$ cat config.mk
export PLATFORM = asap7
export DESIGN_NAME = watch_time_ctrl_flat
export DESIGN_NICKNAME = d
export VERILOG_FILES = /design/src/rtl/watch_time_if.sv /design/src/rtl/watch_time_ctrl.sv /design/src/flat_wrapper.sv
export SDC_FILE = /design/constraint.sdc
export NUM_CORES = 1
export LEC_CHECK = 0
export BUFFER_PORTS_ARGS = -buffer_cell BUFx2_ASAP7_75t_R
export CELL_PAD_IN_SITES_DETAIL_PLACEMENT = 2
export CELL_PAD_IN_SITES_GLOBAL_PLACEMENT = 2
export CORE_MARGIN = 2.5
export CORE_UTILIZATION = 35
export CORNER = TC
export CTS_CLUSTER_DIAMETER = 40
export CTS_CLUSTER_SIZE = 10
export DETAILED_ROUTE_END_ITERATION = 12
export GPL_TIMING_DRIVEN = 0
export PLACE_DENSITY = 0.75
export SETUP_SLACK_MARGIN = 30.0
export SYNTH_ARGS = -nofsm -noshare
export SYNTH_HDL_FRONTEND = slang
export SYNTH_SLANG_ARGS = --single-unit
$ cat constraint.sdc
# times in ps, capacitances in fF
create_clock -name clk -period 750 [get_ports clk]
set_input_delay 75 -clock clk [delete_from_list [all_inputs] [get_ports clk]]
set_output_delay 75 -clock clk [all_outputs]
set_load 10 [all_outputs]
$ cat src/rtl/watch_time_if.sv
// rtl/watch_time_if.sv - button inputs and time/display outputs of the watch timekeeping controller
interface watch_time_if;
   logic       btn_mode;
   logic       btn_inc;
   logic       sec_tick;
   logic [4:0] hours;
   logic [5:0] minutes;
   logic [5:0] seconds;
   logic [1:0] mode;
   logic       blink;

   // Controller side: consumes button pulses, drives time and display state
   modport slave (
      input  btn_mode, btn_inc,
      output sec_tick, hours, minutes, seconds, mode, blink
   );

   // User/display side: issues button pulses, observes time and display state
   modport master (
      output btn_mode, btn_inc,
      input  sec_tick, hours, minutes, seconds, mode, blink
   );
endinterface

$ cat src/rtl/watch_time_ctrl.sv
// rtl/watch_time_ctrl.sv - 1 s prescaler, HH:MM:SS register and RUN/SET_HR/SET_MIN mode FSM with field blink
module watch_time_ctrl #(
   parameter int CLK_HZ   = 100_000_000,
   parameter int BLINK_HZ = 2
) (
   input  logic         clk,
   input  logic         rst_n,
   watch_time_if.slave  bus
);

   localparam int BLINK_HALF = CLK_HZ / (2 * BLINK_HZ);
   localparam int PS_W       = $clog2(CLK_HZ);
   localparam int BL_W       = $clog2(BLINK_HALF);

   localparam logic [PS_W-1:0] PS_MAX = PS_W'(CLK_HZ - 1);
   localparam logic [BL_W-1:0] BL_MAX = BL_W'(BLINK_HALF - 1);

   // Reject clock/blink ratios that would give a blink half-period under two cycles or a fractional one
   if ((CLK_HZ < 4 * BLINK_HZ) || ((CLK_HZ % (2 * BLINK_HZ)) != 0)) begin : g_param_check
      $error("watch_time_ctrl: CLK_HZ must be >= 4*BLINK_HZ and a multiple of 2*BLINK_HZ");
   end

   typedef enum logic [1:0] {
      ST_RUN     = 2'd0,
      ST_SET_HR  = 2'd1,
      ST_SET_MIN = 2'd2
   } state_t;

   state_t          state;
   logic [PS_W-1:0] presc;
   logic [BL_W-1:0] bcnt;
   logic            tick_q;
   logic            blink_q;
   logic [4:0]      hours_q;
   logic [5:0]      minutes_q;
   logic [5:0]      seconds_q;

   // Mode FSM, prescaler, time-of-day and blink timing; a mode press always beats an increment press
   always_ff @(posedge clk or negedge rst_n) begin
      if (!rst_n) begin
         state     <= ST_RUN;
         presc     <= '0;
         bcnt      <= '0;
         tick_q    <= 1'b0;
         blink_q   <= 1'b0;
         hours_q   <= 5'd0;
         minutes_q <= 6'd0;
         seconds_q <= 6'd0;
      end else begin
         tick_q <= 1'b0;
         if (bus.btn_mode) begin
            case (state)
               ST_RUN: begin
                  state   <= ST_SET_HR;
                  presc   <= '0;
                  bcnt    <= '0;
                  blink_q <= 1'b1;
               end
               ST_SET_HR: begin
                  state   <= ST_SET_MIN;
                  bcnt    <= '0;
                  blink_q <= 1'b1;
               end
               default: begin
                  // Leaving the editor restarts the second from zero so the next tick is a full period away
                  state     <= ST_RUN;
                  presc     <= '0;
                  bcnt      <= '0;
                  blink_q   <= 1'b0;
                  seconds_q <= 6'd0;
               end
            endcase
         end else begin
            case (state)
               ST_RUN: begin
                  if (presc == PS_MAX) begin
                     presc  <= '0;
                     tick_q <= 1'b1;
                     if (seconds_q == 6'd59) begin
                        seconds_q <= 6'd0;
                        if (minutes_q == 6'd59) begin
                           minutes_q <= 6'd0;
                           hours_q   <= (hours_q == 5'd23) ? 5'd0 : hours_q + 5'd1;
                        end else begin
                           minutes_q <= minutes_q + 6'd1;
                        end
                     end else begin
                        seconds_q <= seconds_q + 6'd1;
                     end
                  end else begin
                     presc <= presc + PS_W'(1);
                  end
               end
               default: begin
                  // Set modes: time frozen except for the edited field, blink runs freely
                  if (bus.btn_inc) begin
                     if (state == ST_SET_HR) begin
                        hours_q <= (hours_q == 5'd23) ? 5'd0 : hours_q + 5'd1;
                     end else begin
                        minutes_q <= (minutes_q == 6'd59) ? 6'd0 : minutes_q + 6'd1;
                     end
                  end
                  if (bcnt == BL_MAX) begin
                     bcnt    <= '0;
                     blink_q <= ~blink_q;
                  end else begin
                     bcnt <= bcnt + BL_W'(1);
                  end
               end
            endcase
         end
      end
   end

   assign bus.sec_tick = tick_q;
   assign bus.hours    = hours_q;
   assign bus.minutes  = minutes_q;
   assign bus.seconds  = seconds_q;
   assign bus.mode     = state;
   assign bus.blink    = blink_q;

endmodule

$ cat src/flat_wrapper.sv
// flat-port wrapper written by rule: the top's interface ports become plain ports
module watch_time_ctrl_flat 
#(
   parameter int CLK_HZ   = 100_000_000,
   parameter int BLINK_HZ = 2
)
  (clk, rst_n, bus_btn_mode, bus_btn_inc, bus_sec_tick, bus_hours, bus_minutes, bus_seconds, bus_mode, bus_blink);
  watch_time_if bus_i ();
  input  logic clk;
  input  logic rst_n;
  input wire logic [$bits(bus_i.btn_mode)-1:0] bus_btn_mode;
  input wire logic [$bits(bus_i.btn_inc)-1:0] bus_btn_inc;
  output wire logic [$bits(bus_i.sec_tick)-1:0] bus_sec_tick;
  output wire logic [$bits(bus_i.hours)-1:0] bus_hours;
  output wire logic [$bits(bus_i.minutes)-1:0] bus_minutes;
  output wire logic [$bits(bus_i.seconds)-1:0] bus_seconds;
  output wire logic [$bits(bus_i.mode)-1:0] bus_mode;
  output wire logic [$bits(bus_i.blink)-1:0] bus_blink;
  assign bus_i.btn_mode = bus_btn_mode;
  assign bus_i.btn_inc = bus_btn_inc;
  assign bus_sec_tick = bus_i.sec_tick;
  assign bus_hours = bus_i.hours;
  assign bus_minutes = bus_i.minutes;
  assign bus_seconds = bus_i.seconds;
  assign bus_mode = bus_i.mode;
  assign bus_blink = bus_i.blink;
  watch_time_ctrl #(.CLK_HZ(CLK_HZ), .BLINK_HZ(BLINK_HZ)) u_core (.clk(clk), .rst_n(rst_n), .bus(bus_i));
endmodule
==> impl_metrics.yaml, run 1 <==
layout:
  nets: 533
  drive_gt1_share_pct: 27.1
  fill_cells: 1023
  area_growth_pct: 16.4
  instances_no_fill: 626
  insertedDiodeCount: 0
critical_path:
  arrival_ps: 445
  crit_fanout: 8
  r2r_cells: 7
  required_ps: 799
  critPathKind: "reg2reg"
  worstSetupEndpointType: "flip-flop"
  cp-start-kind: "flip-flop"
synth:
  synth_flop_cell: "DFFASRHQNx1"
  syn-mean-instance-area_sq_um: 0.143
  yosysTopAreaCellShare_pct: 46.1
  synth_most_common_cell: "DFFASRHQNx1"
  yosysSeqAreaShare_pct: 46.1
  synth-seq-cells: 73
  syn_inst: 420
  synthesis.area_sq_um: 60.0
  yosys_warnings: 1
  synth_area_leaders: "DFFASRHQNx1 46%, AO21x1 4.8%, OR3x1 4.8%"
  synth_top_area_cell: "DFFASRHQNx1"
  async_reset_ff_share_pct: 100
  synth_common_cells: "73 x DFFASRHQNx1, 46 x INVx1, 33 x AO21x1, 33 x OR3x1, 27 x AND3x1"
  synth.distinct_cells: 29
timing:
  finClkSkew_ps: 5.63
  hold_ws_ps: 24.3
  fmax_mhz: 2530
  slew_violations: 0
  setup-violations-final: 0
  period_share_pct: 52.7
  hold_viol: 0
  slew-limit-headroom_pct: 58.3
  tightestPinTransition_ps: 133
  setup-tns-final_ps: 0
  period_needed_ps: 395
  layout_setup_ws_ps: 355
  rsz0062_at_grt: "false"
global_route:
  grt_pass1_vias: 4236
  grt_pass1_wl_mm: 2.17
  grt.overflow.total: 0
  grt_max_degree: 28
  grt_usage_pct: 5.11
pwr:
  finalPower_mw: 0.335
  vdd_drop_max_mv: 1.20
  leakagePower_nw: 49.7
  powerDensity_nw_per_um2: 4800
route:
  firstDrtPassIters: 2
  vias: 4285
  drt_iter0_drc: 100
  wl_mm: 1.36
  drc_errors: 0
  wl_per_cell_um: 2.17
  final_antenna_net_count: 0
  via_per_inst: 6.85
placed_design:
  place_congestion: 0.544
  preCtsSetupSlack_ps: 360
  dp_hpwl_mm: 1.01
  place_inst: 612
  io_buffers: 24
min_path:
  hold_class: "in2async"
clock_tree:
  clock-root-buffer: "BUFx4"
  post_cts_resized: 0
  cts.path.max_buffers: 2
  clock_latency_ps: 65
  postCtsSetupBuffers: 0
  cts_num_sinks: 73
  cts_tree: "done"
  clkTransAtPathRegs_ps: 24
  numCtsBuffers: 9
  htree_levels: 3
  postCtsHoldBufs: 0
run_status:
  outcome: "complete, no violations"
floorplan:
  dieHeight_um: 18.1
  core-area_sq_um: 165
  rows: 47
  die_w_um: 18.1
  fp.dieArea_sq_um: 328
  ios: 25
  initial_core_util_pct: 36.4
run:
  cap_violations: 0
-- where the power goes --
| part | internal, mW | switching [mW] | leakage [nW] |
|---|---|---|---|
| combinational | 0.0504 | 0.0980 | 36.8 |
| clock | 0.0371 | 0.0401 | 2.01 |
| sequential | 0.0929 | 0.0171 | 10.8 |
| total | 0.180 | 0.155 | 49.7 |
-- flip-flops by register name (all words and copies together), names as in the netlist --
name	count
u_core.bus.mode	2
u_core.bus.sec_tick	1
u_core.bus.hours	5
u_core.bus.blink	1
u_core.bus.seconds	6
u_core.presc	27
u_core.bus.minutes	6
u_core.bcnt	25
-- worst paths after layout --
path | startpoint | to | slack [ps]
setup reg to reg | u_core.presc[1]$_DFFE_PN0P_ | u_core.presc[22]$_DFFE_PN0P_ | 355
hold reg to reg | u_core.bus.seconds[4]$_DFFE_PN0P_ | u_core.bus.seconds[4]$_DFFE_PN0P_ | 61
setup / recovery | u_core.presc[1]$_DFFE_PN0P_ | u_core.presc[22]$_DFFE_PN0P_ | 355
hold / removal | rst_n | u_core.bus.minutes[3]$_DFFE_PN0P_ | 24
min in group clk | bus_btn_mode | u_core.bus.seconds[1]$_DFFE_PN0P_ | 56
max in group asynchronous | rst_n | u_core.presc[5]$_DFFE_PN0P_ | 605
-- cell type report --
cell class | instances | area, sq um | area share (%)
buffer | 15 | 1.20 | 1.71
sequential | 73 | 27.7 | 39.6
tie | 73 | 3.19 | 4.57
clock buffer | 12 | 1.47 | 2.11
tap | 94 | 2.74 | 3.92
timing repair buffer | 26 | 2.33 | 3.34
inverter | 46 | 2.01 | 2.88
clock inverter | 2 | 0.146 | 0.209
multi-input combinational | 285 | 29.1 | 41.7
-- logic make-up (layout without fill, tap and decap cells) --
| kind of cell | after synthesis | in the layout | synth area share (%) |
|---|---|---|---|
| simple gates | 174 | 174 | 27.1 |
| compound gates | 87 | 87 | 15.0 |
| buf+inv | 61 | 101 | 5.34 |
| other cells | 1 | 73 | 0.0729 |
| xor+xnor | 24 | 24 | 6.41 |
| flops | 73 | 73 | 46.1 |
-- placed cells by master (no fill, tap or decap), types with 9 or more instances in the layout --
cell / count
XOR2x2: 15
TIEHIx1: 73
XNOR2x2: 9
AO21x1: 33
OR5x1: 15
OA21x2: 22
OR2x2: 15
OAI21x1: 20
AND3x1: 27
INVx1: 46
DFFASRHQNx1: 73
NAND2x1: 16
BUFx4: 9
OR4x1: 20
NOR2x1: 13
BUFx2: 36
AND2x2: 25
OR3x1: 33
-- worst max-delay path: stages (launching register included) --
cell and delay (ps):
DFFASRHQNx1 80, OR5x1 50, BUFx3 26, OR4x1 57
OR4x1 58, OR5x1 53, XOR2x2 36, AND2x4 18
-- stage by stage --
stage          area, sq um  util, %
2_1_floorplan         63.2        -
3_3_place_gp          67.7     41.0
3_5_place_dp          68.3     41.3
4_1_cts               69.9     42.3
5_1_grt               69.9     42.3
6_report              69.9     42.3
-- per-layer routing --
layer / part of all wire, % / wire length, um / track usage (%)
M3: 49 / 667 / 10.2
M7: 0 / 0 / 0
M2: 44 / 596 / 11.9
M4: 5.1 / 69 / 1.11
M6: 0 / 0 / 0
M5: 2.1 / 28 / 1.51
(Power assumes the default switching activity.)
==> inputs of run 2 (changes only) <==
==> constraint.sdc (replaced) <==
# times in ps, capacitances in fF
create_clock -name clk -period 396 [get_ports clk]
set_input_delay 39.6 -clock clk [delete_from_list [all_inputs] [get_ports clk]]
set_output_delay 39.6 -clock clk [all_outputs]
set_load 10 [all_outputs]
==> impl_metrics.yaml, run 2 (synthesis results as in run 1) <==
run_status:
  outcome: "complete, no violations"
timing:
  hold_viol: 0
  setup-tns-final_ps: 0
  slew_violations: 0
  layout_setup_ws_ps: 30.9
  fmax_mhz: 2740
  finClkSkew_ps: 4.59
  rsz0062_at_grt: "true"
  setup-violations-final: 0
  period_share_pct: 92.2
  period_needed_ps: 365
  slew-limit-headroom_pct: 58.1
  tightestPinTransition_ps: 134
placed_design:
  place_inst: 612
  preCtsSetupSlack_ps: 5.44
  io_buffers: 24
  place_area_sq_um: 68.2
  place_congestion: 0.545
  dp_hpwl_mm: 1.02
critical_path:
  crit_fanout: 5
  cp-start-kind: "flip-flop"
  worstSetupEndpointType: "flip-flop"
  r2r_slack_ps: 31
  r2r_cells: 8
  reg2reg_to: "u_core.presc[24]$_DFFE_PN0P_"
  timing.rr.start: "u_core.presc[0]$_DFFE_PN0P_"
  arrival_ps: 414
  required_ps: 445
  critPathKind: "reg2reg"
route:
  via_per_inst: 6.71
  drt_iter0_drc: 134
  wl_mm: 1.38
  wl_per_cell_um: 2.16
  firstDrtPassIters: 3
  wl_m2_um: 586
  routed.top_layer: "M5"
  m3_length_um: 701
  drc_errors: 0
  final_antenna_net_count: 0
  dr_wl_m4_um: 73
  vias: 4304
floorplan:
  dieHeight_um: 18.1
  ios: 25
  initial_core_util_pct: 36.4
  die_w_um: 18.1
  core-area_sq_um: 165
  fp.dieArea_sq_um: 328
  rows: 47
layout:
  stdcell_area_sq_um: 71.3
  largest_reg_flops: 27
  layout_common_cells: "73 x DFFASRHQNx1, 73 x TIEHIx1, 46 x INVx1"
  multi_input_area_sq_um: 29.1
  insertedDiodeCount: 0
  area_growth_pct: 18.7
  drive_gt1_share_pct: 29.4
  nets: 546
  ff_latch_area_sq_um: 27.7
  fill_cells: 1044
  largestRegisters: "u_core.presc x27, u_core.bcnt x25"
  instances_no_fill: 641
  top_register: "u_core.presc"
global_route:
  grt_pass1_vias: 4262
  grt_pass1_wl_mm: 2.23
  grt.overflow.total: 0
  grt_usage_pct: 5.25
  grt_max_degree: 30
pwr:
  leakagePower_nw: 52.3
  finalPower_mw: 0.655
  powerDensity_nw_per_um2: 9190
  vdd_drop_max_mv: 2.21
clock_tree:
  clkTransAtPathRegs_ps: 25
  htree_levels: 3
  clock-root-buffer: "BUFx4"
  cts.path.max_buffers: 2
  clock_latency_ps: 65
  cts_num_sinks: 73
  numCtsBuffers: 9
  cts_tree: "done"
min_path:
  hold_class: "in2async"
run:
  cap_violations: 0
run 2: what timing repair did:
item | 4_1_cts | 5_1_grt
setup buffers | 8 | 4
pin swaps | 3 | 5
hold buffers | 1 | 0
gates resized for setup | 2 | 2
endpoints found under the setup margin | 10 | 10
endpoints found under the hold margin | 27 | 0
run 2: worst max path at each step:
stage                                      from                            to  depth (start not counted)
finish              u_core.presc[0]$_DFFE_PN0P_  u_core.presc[24]$_DFFE_PN0P_                          8
detailed placement  u_core.presc[1]$_DFFE_PN0P_  u_core.presc[22]$_DFFE_PN0P_                          7
global route        u_core.presc[0]$_DFFE_PN0P_  u_core.presc[24]$_DFFE_PN0P_                          8
global placement    u_core.presc[1]$_DFFE_PN0P_  u_core.presc[22]$_DFFE_PN0P_                          7
CTS                 u_core.presc[0]$_DFFE_PN0P_  u_core.presc[24]$_DFFE_PN0P_                          8
floorplan           u_core.presc[1]$_DFFE_PN0P_  u_core.presc[22]$_DFFE_PN0P_                          7
run 2: worst max-delay path, stage by stage, from the launching register on:
cell         delay (ps)
DFFASRHQNx1          64
BUFx6f               23
OR5x1                37
BUFx3                24
OR4x2                48
OR4x1                48
OR5x1                51
XOR2x2               35
AND2x2               19
run 2: metrics by stage:
step	utilization, %	hold slack [ps]
2_1_floorplan	-	18.4
3_3_place_gp	41.0	59.6
3_5_place_dp	41.3	60.0
4_1_cts	42.9	5.45
5_1_grt	43.1	5.57
6_report	43.1	6.12
run 2: final cells by class:
type / count / share of cell area (%)
well taps: 94 / 3.85
repair buffers: 39 / 4.81
multi-input cells: 285 / 40.9
clock buffers: 13 / 2.17
clock inverters: 3 / 0.368
inverters: 46 / 2.82
tie cells: 73 / 4.48
flip-flops and latches: 73 / 38.8
plain buffers: 15 / 1.76
run 2: report_power, final:
group | total [mW] | switching (mW) | internal [mW]
clock | 0.156 | 0.0818 | 0.0744
combinational | 0.293 | 0.190 | 0.103
sequential | 0.206 | 0.0301 | 0.176
total | 0.655 | 0.302 | 0.353
run 2: metal layers:
metal,global-route usage [%],vias to the layer above
M2,11.9,2516
M4,1.25,25
M5,1.31,0
M1,-,1630
M3,10.9,133
M7,0,-
M6,0,0
